<file path="src/rtl/pipelined_controller.sv">
// Control unit for the 5-stage ARM pipeline: decodes the D-stage instruction,
// carries control through E/M/W, and evaluates condition codes against NZCV.
module pipelined_controller (
    input  logic        clk,
    input  logic        reset,
    input  logic [31:0] instr,
    input  logic [3:0]  aluflags,
    input  logic        flushe,
    output logic [1:0]  regsrcd,
    output logic [1:0]  immsrcd,
    output logic        alusrce,
    output logic [3:0]  alucontrole,
    output logic [1:0]  shcontrol,
    output logic [4:0]  shamt,
    output logic        branchtakene,
    output logic        blsel,
    output logic        blwritewire,
    output logic        wemwritem,
    output logic        memtoregw,
    output logic        regwritew,
    output logic        pcsrcw,
    output logic        memtorege,
    output logic        regwritem,
    output logic        pcsrcd,
    output logic        pcsrce,
    output logic        pcsrcm
);
    localparam logic [1:0] OP_DP  = 2'b00;
    localparam logic [1:0] OP_MEM = 2'b01;
    localparam logic [1:0] OP_BR  = 2'b10;

    // Decode-stage controls
    logic       dec_regwrite, dec_memwrite, dec_memtoreg, dec_branch, dec_bl;
    logic       dec_flagwrite, dec_alusrc, dec_pcsrc;
    logic [3:0] dec_alu;
    logic [1:0] dec_sh, dec_regsrc, dec_immsrc;
    logic [4:0] dec_shamt;

    // Execute-stage register
    logic       e_regwrite_q, e_memwrite_q, e_memtoreg_q, e_branch_q, e_bl_q;
    logic       e_pcsrc_q, e_flagwrite_q, e_alusrc_q;
    logic [3:0] e_alu_q, e_cond_q;
    logic [1:0] e_sh_q;
    logic [4:0] e_shamt_q;
    logic       e_regwrite_d, e_memwrite_d, e_memtoreg_d, e_branch_d, e_bl_d;
    logic       e_pcsrc_d, e_flagwrite_d, e_alusrc_d;
    logic [3:0] e_alu_d, e_cond_d;
    logic [1:0] e_sh_d;
    logic [4:0] e_shamt_d;

    // Flags (NZCV), memory and writeback registers
    logic [3:0] flags_q, flags_d;
    logic       m_regwrite_q, m_memwrite_q, m_memtoreg_q, m_pcsrc_q;
    logic       m_regwrite_d, m_memwrite_d, m_memtoreg_d, m_pcsrc_d;
    logic       w_regwrite_q, w_memtoreg_q, w_pcsrc_q;
    logic       w_regwrite_d, w_memtoreg_d, w_pcsrc_d;
    logic       condexe;
    logic       unused_instr;

    assign unused_instr = ^{instr[19:16], instr[4:0]};

    // Main decoder for the D-stage instruction word
    always_comb begin
        dec_regwrite  = 1'b0;
        dec_memwrite  = 1'b0;
        dec_memtoreg  = 1'b0;
        dec_branch    = 1'b0;
        dec_bl        = 1'b0;
        dec_flagwrite = 1'b0;
        dec_alusrc    = 1'b0;
        dec_alu       = 4'b0000;
        dec_sh        = 2'b00;
        dec_shamt     = 5'd0;
        dec_regsrc    = 2'b00;
        dec_immsrc    = 2'b00;
        case (instr[27:26])
            OP_DP: begin
                dec_regwrite  = (instr[24:23] != 2'b10);
                dec_alu       = instr[24:21];
                dec_flagwrite = instr[20];
                if (instr[25]) begin
                    dec_alusrc = 1'b1;
                    dec_sh     = 2'b11;
                    dec_shamt  = {instr[11:8], 1'b0};
                end else begin
                    dec_sh    = instr[6:5];
                    dec_shamt = instr[11:7];
                end
            end
            OP_MEM: begin
                dec_alusrc = ~instr[25];
                dec_immsrc = 2'b01;
                dec_alu    = instr[23] ? 4'b0100 : 4'b0010;
                if (instr[20]) begin
                    dec_regwrite = 1'b1;
                    dec_memtoreg = 1'b1;
                end else begin
                    dec_memwrite  = 1'b1;
                    dec_regsrc[1] = 1'b1;
                end
            end
            OP_BR: begin
                dec_regsrc[0] = 1'b1;
                dec_immsrc    = 2'b10;
                dec_alusrc    = 1'b1;
                dec_alu       = 4'b0100;
                dec_branch    = 1'b1;
                dec_bl        = instr[24];
            end
            default: ;
        endcase
        dec_pcsrc = dec_regwrite & (instr[15:12] == 4'hF);
    end

    // E-stage next state: a flush inserts a bubble
    always_comb begin
        e_regwrite_d  = dec_regwrite;
        e_memwrite_d  = dec_memwrite;
        e_memtoreg_d  = dec_memtoreg;
        e_branch_d    = dec_branch;
        e_bl_d        = dec_bl;
        e_pcsrc_d     = dec_pcsrc;
        e_flagwrite_d = dec_flagwrite;
        e_alusrc_d    = dec_alusrc;
        e_alu_d       = dec_alu;
        e_sh_d        = dec_sh;
        e_shamt_d     = dec_shamt;
        e_cond_d      = instr[31:28];
        if (flushe) begin
            e_regwrite_d  = 1'b0;
            e_memwrite_d  = 1'b0;
            e_memtoreg_d  = 1'b0;
            e_branch_d    = 1'b0;
            e_bl_d        = 1'b0;
            e_pcsrc_d     = 1'b0;
            e_flagwrite_d = 1'b0;
            e_alusrc_d    = 1'b0;
            e_alu_d       = 4'b0000;
            e_sh_d        = 2'b00;
            e_shamt_d     = 5'd0;
            e_cond_d      = 4'b0000;
        end
    end

    // ARM condition evaluation against the stored NZCV flags
    always_comb begin
        condexe = 1'b0;
        case (e_cond_q)
            4'h0: condexe = flags_q[2];
            4'h1: condexe = ~flags_q[2];
            4'h2: condexe = flags_q[1];
            4'h3: condexe = ~flags_q[1];
            4'h4: condexe = flags_q[3];
            4'h5: condexe = ~flags_q[3];
            4'h6: condexe = flags_q[0];
            4'h7: condexe = ~flags_q[0];
            4'h8: condexe = flags_q[1] & ~flags_q[2];
            4'h9: condexe = ~flags_q[1] | flags_q[2];
            4'hA: condexe = (flags_q[3] == flags_q[0]);
            4'hB: condexe = (flags_q[3] != flags_q[0]);
            4'hC: condexe = ~flags_q[2] & (flags_q[3] == flags_q[0]);
            4'hD: condexe = flags_q[2] | (flags_q[3] != flags_q[0]);
            4'hE: condexe = 1'b1;
            default: condexe = 1'b0;
        endcase
    end

    // Flags, M and W next state; ALU flag order is {C,V,N,Z}, stored as NZCV
    always_comb begin
        flags_d = flags_q;
        if (e_flagwrite_q && condexe) begin
            flags_d = {aluflags[1], aluflags[0], aluflags[3], aluflags[2]};
        end
        m_regwrite_d = e_regwrite_q & condexe;
        m_memwrite_d = e_memwrite_q & condexe;
        m_memtoreg_d = e_memtoreg_q;
        m_pcsrc_d    = e_pcsrc_q & condexe;
        w_regwrite_d = m_regwrite_q;
        w_memtoreg_d = m_memtoreg_q;
        w_pcsrc_d    = m_pcsrc_q;
    end

    // Pipeline and flag registers, synchronous reset
    always_ff @(posedge clk) begin
        if (reset) begin
            e_regwrite_q  <= 1'b0;
            e_memwrite_q  <= 1'b0;
            e_memtoreg_q  <= 1'b0;
            e_branch_q    <= 1'b0;
            e_bl_q        <= 1'b0;
            e_pcsrc_q     <= 1'b0;
            e_flagwrite_q <= 1'b0;
            e_alusrc_q    <= 1'b0;
            e_alu_q       <= 4'b0000;
            e_sh_q        <= 2'b00;
            e_shamt_q     <= 5'd0;
            e_cond_q      <= 4'b0000;
            flags_q       <= 4'b0000;
            m_regwrite_q  <= 1'b0;
            m_memwrite_q  <= 1'b0;
            m_memtoreg_q  <= 1'b0;
            m_pcsrc_q     <= 1'b0;
            w_regwrite_q  <= 1'b0;
            w_memtoreg_q  <= 1'b0;
            w_pcsrc_q     <= 1'b0;
        end else begin
            e_regwrite_q  <= e_regwrite_d;
            e_memwrite_q  <= e_memwrite_d;
            e_memtoreg_q  <= e_memtoreg_d;
            e_branch_q    <= e_branch_d;
            e_bl_q        <= e_bl_d;
            e_pcsrc_q     <= e_pcsrc_d;
            e_flagwrite_q <= e_flagwrite_d;
            e_alusrc_q    <= e_alusrc_d;
            e_alu_q       <= e_alu_d;
            e_sh_q        <= e_sh_d;
            e_shamt_q     <= e_shamt_d;
            e_cond_q      <= e_cond_d;
            flags_q       <= flags_d;
            m_regwrite_q  <= m_regwrite_d;
            m_memwrite_q  <= m_memwrite_d;
            m_memtoreg_q  <= m_memtoreg_d;
            m_pcsrc_q     <= m_pcsrc_d;
            w_regwrite_q  <= w_regwrite_d;
            w_memtoreg_q  <= w_memtoreg_d;
            w_pcsrc_q     <= w_pcsrc_d;
        end
    end

    assign regsrcd      = dec_regsrc;
    assign immsrcd      = dec_immsrc;
    assign pcsrcd       = dec_pcsrc;
    assign alusrce      = e_alusrc_q;
    assign alucontrole  = e_alu_q;
    assign shcontrol    = e_sh_q;
    assign shamt        = e_shamt_q;
    assign branchtakene = e_branch_q & condexe;
    assign blsel        = e_bl_q & condexe;
    assign blwritewire  = e_bl_q & condexe;
    assign memtorege    = e_memtoreg_q;
    assign pcsrce       = e_pcsrc_q & condexe;
    assign wemwritem    = m_memwrite_q;
    assign regwritem    = m_regwrite_q;
    assign pcsrcm       = m_pcsrc_q;
    assign regwritew    = w_regwrite_q;
    assign memtoregw    = w_memtoreg_q;
    assign pcsrcw       = w_pcsrc_q;

endmodule

</file>
<file path="config.mk">
export PLATFORM = ihp-sg13g2
export DESIGN_NAME = pipelined_controller
export DESIGN_NICKNAME = d
export VERILOG_FILES = /design/src/rtl/pipelined_controller.sv
export SDC_FILE = /design/constraint.sdc
export NUM_CORES = 1
export LEC_CHECK = 0
export ABC_AREA = 0
export BUFFER_PORTS_ARGS = -buffer_cell sg13g2_buf_2
export CAP_MARGIN = 20
export CORE_UTILIZATION = 48
export CTS_CLUSTER_SIZE = 7
export DETAILED_ROUTE_END_ITERATION = 6
export GPL_TIMING_DRIVEN = 0
export PLACE_DENSITY = 0.81
export SLEW_MARGIN = 20
export SYNTH_ARGS = -nofsm -noshare
export SYNTH_HDL_FRONTEND = slang
export SYNTH_SLANG_ARGS = --single-unit
</file>
<file path="constraint.sdc">
create_clock -name clk -period 1.6 [get_ports clk]
set_clock_uncertainty 0.1 [all_clocks]
set_input_delay 0.08 -clock clk [delete_from_list [all_inputs] [get_ports clk]]
set_output_delay 0.08 -clock clk [all_outputs]
set_load 0.005 [all_outputs]
</file>
==> flow_summary.toml, run 1 <==
[clock_tree]
cts_buffer_depth = 2
clock_latency_ns = 0.22
cts_made_buffers = 9
cts-root-buf = "buf_4"
tritoncts = "done"
htree_levels = 3
clk_pin_slew_ns = 0.04
cts_sinks = 34

[final_layout]
fillers = 233
final_common_cell = "buf_2"
finalNetCount = 292
antenna_cells = 0
final_cell_mix = "buf_2 (56), dfrbpq_1 (34), tiehi (34)"
fin_cells = 257
syn2layout_area_growth_pct = 48.6
final_layout_size_suffix_gt1_share_pct = 27.2
final_area_mm2 = 0.00388

[floorplan]
core.rowCount = 19
n_tap_cell = 0
fp.dieH_um = 109
num_io_pins = 67
core_mm2 = 0.00527
die-area_mm2 = 0.0118
die-width_um = 109
start_util_pct = 49.5

[routing]
dr_wl_metal3_um = 2150
drt_pass1_iterations = 4
ant_nets = 0
vias = 1161
post-route-drc-count = 0
wl_metal2_um = 3020
top_layer_used = "Metal4"
wire_per_inst_um = 20.1
viasPerCell = 4.52
route.metal4.wl_um = 5
wl_um = 5180
first_iter_violations = 84

[synth]
synthSimpleGateAreaFrac_pct = 23.1
syn_inst = 130
synth_comb_area_leader = "simple AND/OR/NAND/NOR gates"
synth_cell_types = 27
netlist_area_mm2 = 0.00261
synth_xor_area_share_pct = 2.22
ys.flop_type = "dfrbpq_1"
ys_seq_area_share_pct = 63.8
yosys-mux-area-fraction_pct = 4.93
synth_compound_area_share_pct = 2.29
syn_area_per_cell_um2 = 20.1
ys_warn_count = 1
synth.ff_latch_count = 34

[sta]
maxSlewHeadroom_pct = 92.0
fmaxAchievable_ghz = 0.672
finalSetupViolCount = 0
period_minus_slack_ns = 1.49
tightest_slew_ns = 0.200
final_max_slew_viol_count = 0
drv_fanout = 0
rsz0062_at_grt = "no"
final_hold_viol_count = 0
fin_crit_sh_pct = 93.0
fin_ws_ns = 0.112
fin_setup_tns_ns = 0

[critical_path]
r2r_setup_slack_ns = 0.28
worstPathMaxFanout = 2
r2r-end = "flags_q[3]"
r2r_cells = 6
cp-start-kind = "input pin"
worstSetupPathType = "in2out"
endpoint_kind = "output port"
required_ns = 1.42
reg2reg_from = "flags_q[3]"
arrival_ns = 1.31

[placement]
place_congestion = 0.571
dp_cells = 221
pre_cts_ws_ns = 0.297
dp_hpwl_um = 3710
io_buffers = 56
post_dp_cell_area_mm2 = 0.00337

[min_path]
hold_path_class = "in2reg"
holdPathEnd = "e_cond_q[3]"
min-delay-start = "flushe"
whs_path_depth = 3

[grt]
grt_max_degree = 9
gr-usage-all-layers_pct = 6.41
grt_overflow = 0
grt_pass1_vias = 1242
antenna_found_initial = 0
grt_pass1_wl_um = 8180

[pwr]
leakagePower_nw = 115
ir_worst_vdd_mv = 2.26
power.share.clock_pct = 24.4
power_density_mw_per_mm2 = 440
sw_frac_of_total_pct = 14.8
p_seq_share_pct = 68.6
combPwrFrac_pct = 7.0
power.internal_w = 0.00145
p_sw_w = 0.000252

[outcome]
status = "finished clean"

[job]
maxCapViolCount = 0
[how the worst max path moves through the flow]
stage / slack (ns) / from / to
after global placement: 0.32 / flags_q[3] / flags_q[3]
after CTS: 0.14 / e_cond_q[1] / blwritewire
after floorplan: 0.41 / flags_q[3] / flags_q[0]
final: 0.11 / instr[14] / pcsrcd
after detailed placement: 0.30 / flags_q[3] / flags_q[0]
after global routing: 0.04 / flags_q[0] / blwritewire
[flip-flops by register name (all words and copies together) (netlist names)]
name and flops:
alucontrole 4, pcsrcm 1, shamt 5, memtorege 1, e_flagwrite_q 1, memtoregw 1
pcsrcw 1, e_memwrite_q 1, e_cond_q 4, e_regwrite_q 1, e_branch_q 1, regwritew 1
alusrce 1, m_memtoreg_q 1, regwritem 1, flags_q 4, e_pcsrc_q 1, shcontrol 2
wemwritem 1, e_bl_q 1
[final cells by class]
class / count / area, µm² / share of cell area [%]
flip-flops and latches: 34 / 1670 / 42.9
repair buffers: 79 / 865 / 22.3
multi-input cells: 81 / 849 / 21.9
tie cells: 34 / 247 / 6.36
clock buffers: 9 / 131 / 3.37
plain buffers: 7 / 50.8 / 1.31
inverters: 7 / 38.1 / 0.982
clock inverters: 6 / 32.7 / 0.842
[cell usage after synthesis (2+ instances only)]
cell / instances / area share, %
nor2_1: 8 / 2.2
o21ai_1: 3 / 1.0
nor2b_1: 18 / 6.3
nor4_1: 2 / 0.83
dfrbpq_1: 34 / 64
nand4_1: 4 / 1.7
nand2b_1: 4 / 1.4
nor3_1: 4 / 1.4
xor2_1: 3 / 1.7
inv_1: 7 / 1.5
and2_1: 16 / 5.6
mux2_1: 6 / 4.2
buf_1: 7 / 1.9
[critical path, stage by stage]
cell	delay (ns)
dlygate4sd3_1	0.36
buf_2	0.08
nand4_1	0.08
dlygate4sd3_1	0.40
nor4_1	0.16
buf_2	0.14
[per-stage QoR]
| stage | power [W] | util (%) | hold WS, ns |
|---|---|---|---|
| 4_1_cts | 0.00171 | 73.5 | 0.0138 |
| 5_1_grt | 0.00177 | 73.5 | 0.0180 |
| 6_report | 0.00171 | 73.5 | 0.0141 |
| 2_1_floorplan | 0.00122 | - | 0.0386 |
| 3_5_place_dp | 0.00127 | 63.9 | 0.131 |
| 3_3_place_gp | 0.00127 | 63.7 | 0.131 |
[power by group through the flow]
stage	registers, W	logic, W	clock network (W)
global placement	0.00118	0.0000821	0
detailed placement	0.00118	0.0000849	0
floorplan	0.00118	0.0000413	0
CTS	0.00117	0.000115	0.000429
global route	0.00117	0.000130	0.000466
finish	0.00117	0.000119	0.000416
[timing repair]
item	in CTS	in global routing
gates resized for setup	0	0
hold buffers	21	0
setup buffers	0	0
endpoints found under the hold margin	21	0
[layer usage]
metal,vias to the layer above,GRT usage [%]
Metal4,0,0
Metal3,2,9.79
Metal1,663,-
Metal5,-,0
Metal2,496,16.8
[logic make-up after synthesis]
logic type | count (synthesis)
flip-flops | 34
AO/OA/AOI/OAI | 6
multiplexers | 7
XOR/XNOR | 4
buffers and inverters | 14
other | 1
AND/OR/NAND/NOR | 64
No activity file was read; power rests on OpenSTA's default activity.
==> inputs of run 2 (changes only) <==
--- a/constraint.sdc
+++ b/constraint.sdc
@@ -4,2 +4,2 @@
 set_output_delay 0.08 -clock clk [all_outputs]
-set_load 0.005 [all_outputs]
+set_load 0.1 [all_outputs]
==> run 2 against run 1 <==
Cell count down 0.39%. Via count down 3.3%. Worst hold slack worse by 0.0097 ns. Worst setup slack worse by 0.018 ns. Critical path type is now reg2out. Critical endpoint is now blwritewire.
==> flow_summary.toml, run 2 (synthesis results as in run 1) <==
[outcome]
status = "finished clean"

[routing]
wire_per_inst_um = 20.1
vias = 1123
first_iter_violations = 51
wl_um = 5140
ant_nets = 0
viasPerCell = 4.39
drt_pass1_iterations = 4
post-route-drc-count = 0

[grt]
antenna_found_initial = 0
grt_pass1_wl_um = 8220
gr-usage-all-layers_pct = 6.42
grt_max_degree = 9
grt_pass1_vias = 1222
grt_overflow = 0

[pwr]
power.internal_w = 0.00145
p_seq_share_pct = 67.2
combPwrFrac_pct = 9.3
p_sw_w = 0.000289
ir_worst_vdd_mv = 3.78
power_density_mw_per_mm2 = 446
leakagePower_nw = 113
power_w = 0.00174
power.share.clock_pct = 23.5
sw_frac_of_total_pct = 16.6

[clock_tree]
tritoncts = "done"
clock_latency_ns = 0.22
cts_sinks = 34
clk_pin_slew_ns = 0.04
cts_buffer_depth = 2
cts-root-buf = "buf_4"
postCtsSetupRepairBufs = 0
htree_levels = 3
cts_made_buffers = 9

[final_layout]
final_cell_mix = "buf_2 (54), dfrbpq_1 (34), tiehi (34)"
final_area_mm2 = 0.00390
finalNetCount = 291
syn2layout_area_growth_pct = 49.5
fin_cells = 256
final_common_cell = "buf_2"
final_layout_size_suffix_gt1_share_pct = 28.5
antenna_cells = 0
largest_register_ffs = 5

[sta]
fmaxAchievable_ghz = 0.664
final_max_slew_viol_count = 0
period_minus_slack_ns = 1.51
rsz0062_at_grt = "yes"
fin_setup_tns_ns = 0
maxSlewHeadroom_pct = 91.1
tightest_slew_ns = 0.223
finalSetupViolCount = 0
drv_fanout = 0
fin_crit_sh_pct = 94.1
final_hold_viol_count = 0

[placement]
dp_cells = 221
dp_hpwl_um = 3720
place_congestion = 0.569
io_buffers = 56
post_dp_cell_area_mm2 = 0.00339

[critical_path]
worstPathMaxFanout = 5
arrival_ns = 1.33
cp-start-kind = "flip-flop"
endpoint_kind = "output port"
startpoint = "flags_q[0]"
reg2reg_from = "flags_q[0]"
worstSetupPathType = "reg2out"
required_ns = 1.42

[min_path]
min-delay-start = "instr[13]"
hold_path_class = "in2reg"

[floorplan]
fp.dieH_um = 109
start_util_pct = 49.5
die-area_mm2 = 0.0118
num_io_pins = 67
die-width_um = 109
n_tap_cell = 0
core.rowCount = 19
core_mm2 = 0.00527

[job]
maxCapViolCount = 0
-- run 2: what timing repair did --
| item | 4_1_cts | 5_1_grt |
|---|---|---|
| hold buffers | 20 | 0 |
| endpoints found under the setup margin | 0 | 4 |
| endpoints found under the hold margin | 21 | 0 |
| gates resized for setup | 0 | 4 |
-- run 2: final cells by class --
class	instances	area [µm²]
Fill cell	235	1370
Inverter	7	38.1
Tie cell	34	247
Timing Repair Buffer	78	875
Clock inverter	6	32.7
Clock buffer	9	131
Multi-Input combinational cell	81	864
Buffer	7	52.6
Sequential cell	34	1670
-- run 2: critical path, stage by stage (launching register included) --
cell and delay (ns):
dfrbpq_1 0.21, xnor2_1 0.15, nand4_1 0.17, nand4_1 0.09
and4_2 0.24, nor2b_2 0.05, buf_2 0.07, buf_4 0.13
-- run 2: power by group through the flow --
stage,logic (W),registers (W),clock network [W]
finish,0.000161,0.00117,0.000409
CTS,0.000158,0.00117,0.000422
detailed placement,0.000130,0.00118,0
global placement,0.000127,0.00118,0
global route,0.000173,0.00117,0.000458
floorplan,0.0000605,0.00121,0
-- run 2: path summary, 6_finish.rpt --
kind | end | slack [ns] | depth (start not counted)
setup / recovery | blwritewire | 0.09 | 7
hold / removal | e_pcsrc_q | 0.004 | 4
setup reg to reg | flags_q[0] | 0.27 | 6
hold reg to reg | regwritem | 0.16 | 1
-- run 2: per-layer routing --
metal | global-route usage, % | vias to the layer above | wire, µm | part of all wire [%]
Metal1 | - | 661 | - | -
Metal2 | 17.4 | 452 | 3060 | 60
Metal3 | 9.40 | 10 | 2030 | 39
Metal4 | 0 | 0 | 50 | 0.97
Metal5 | 0 | - | 0 | 0
-- run 2: per-stage QoR --
step	hold WS, ns	worst slack [ns]	utilization (%)
4_1_cts	0.000105	0.0175	73.5
2_1_floorplan	0.0386	0.0573	-
3_3_place_gp	0.131	0.274	64.0
5_1_grt	0.00560	-0.0212	74.0
6_report	0.00441	0.0943	74.0
3_5_place_dp	0.132	0.267	64.3
==> inputs of run 3 (changes only) <==
--- a/constraint.sdc
+++ b/constraint.sdc
@@ -4,2 +4,2 @@
 set_output_delay 0.08 -clock clk [all_outputs]
-set_load 0.1 [all_outputs]
+set_load 0.05 [all_outputs]
==> run 3 against run 2 <==
Total power shrank 0.85%. Flip-flop and latch count is the same. Global-route usage is essentially flat. Design area shrank 0.51%. Clock-buffer cell count is the same. Critical path type is now in2out.
==> flow_summary.toml, run 3 (synthesis results as in run 1) <==
[floorplan]
n_tap_cell = 0
fp.dieH_um = 109
core_mm2 = 0.00527
start_util_pct = 49.5
die-area_mm2 = 0.0118
core.rowCount = 19
die-width_um = 109
num_io_pins = 67

[routing]
wire_per_inst_um = 20.2
viasPerCell = 4.54
first_iter_violations = 77
wl_um = 5180
vias = 1168
drt_pass1_iterations = 4
post-route-drc-count = 0
ant_nets = 0

[sta]
finalSetupViolCount = 0
fin_setup_tns_ns = 0
rsz0062_at_grt = "no"
whs_ns = 0.0147
period_minus_slack_ns = 1.56
drv_fanout = 0
tightest_slew_ns = 0.201
final_max_slew_viol_count = 0
fmaxAchievable_ghz = 0.642
fin_crit_sh_pct = 97.4
final_hold_viol_count = 0
maxSlewHeadroom_pct = 92.0
fin_ws_ns = 0.0416

[critical_path]
arrival_ns = 1.38
worstPathMaxFanout = 2
startpoint = "instr[14]"
required_ns = 1.42
cp-start-kind = "input pin"
worstSetupPathType = "in2out"
reg2reg_from = "flags_q[0]"
endpoint_kind = "output port"

[pwr]
power_density_mw_per_mm2 = 444
ir_worst_vdd_mv = 2.29
power.share.clock_pct = 24.1
leakagePower_nw = 116
combPwrFrac_pct = 8.1
sw_frac_of_total_pct = 15.8
power_w = 0.00173
p_seq_share_pct = 67.8
p_sw_w = 0.000273
power.internal_w = 0.00145

[job]
maxCapViolCount = 0

[grt]
grt_overflow = 0
grt_max_degree = 9
antenna_found_initial = 0
gr-usage-all-layers_pct = 6.41
grt_pass1_vias = 1242
grt_pass1_wl_um = 8180

[clock_tree]
cts_made_buffers = 9
cts_buffer_depth = 2
cts-root-buf = "buf_4"
cts_sinks = 34
clk_pin_slew_ns = 0.04
htree_levels = 3
tritoncts = "done"
clock_latency_ns = 0.22

[min_path]
min-delay-start = "flushe"
hold_path_class = "in2reg"

[final_layout]
final_common_cell = "buf_2"
final_cell_mix = "buf_2 (55), dfrbpq_1 (34), tiehi (34)"
largest_register_ffs = 5
final_area_mm2 = 0.00388
syn2layout_area_growth_pct = 48.8
final_layout_size_suffix_gt1_share_pct = 27.2
antenna_cells = 0
finalNetCount = 292

[placement]
io_buffers = 56
pre_cts_ws_ns = 0.297
post_dp_cell_area_mm2 = 0.00337
place_congestion = 0.571
dp_hpwl_um = 3710

[outcome]
status = "finished clean"
-- run 3: worst paths after layout --
| check | slack (ns) | cells past startpoint | endpoint |
|---|---|---|---|
| min | 0.01 | 3 | e_cond_q[3] |
| max | 0.04 | 6 | pcsrcd |
| max reg2reg | 0.29 | 6 | flags_q[0] |
| min reg2reg | 0.16 | 1 | regwritem |
-- run 3: power groups by stage --
| stage | registers, W | logic, W | clock network, W |
|---|---|---|---|
| 4_1_cts | 0.00117 | 0.000136 | 0.000429 |
| 5_1_grt | 0.00117 | 0.000152 | 0.000466 |
| 2_1_floorplan | 0.00120 | 0.0000502 | 0 |
| 6_report | 0.00117 | 0.000140 | 0.000416 |
| 3_3_place_gp | 0.00118 | 0.000103 | 0 |
| 3_5_place_dp | 0.00118 | 0.000106 | 0 |
-- run 3: timing repair --
action                     CTS  global route
setup buffers                0             0
setup endpoints to repair    0             1
hold endpoints to repair    21             0
hold buffers                21             0
resized for setup            0             1
-- run 3: worst max-delay path: stages --
cell and delay (ns):
dlygate4sd3_1 0.36, buf_2 0.08, nand4_1 0.08, dlygate4sd3_1 0.40, nor4_1 0.16, buf_2 0.21
-- run 3: through the flow --
step           instances  util, %
2_1_floorplan        163        -
3_3_place_gp         219     63.7
3_5_place_dp         221     63.9
4_1_cts              257     73.5
5_1_grt              257     73.6
6_report             257     73.6
-- run 3: layout make-up --
type                       instances  area (µm²)
buffer                             7        50.8
clock buffer                       9         131
clock inverter                     6        32.7
fill                             231        1390
inverter                           7        38.1
multi-input combinational         81         849
sequential                        34        1670
tie                               34         247
timing repair buffer              79         871
-- run 3: per-layer routing --
layer   up-vias  routed length (µm)  global-route usage [%]
Metal1      663                   -                       -
Metal2      503                3020                    16.8
Metal3        2                2150                    9.79
Metal4        0                   5                       0
Metal5        -                   0                       0
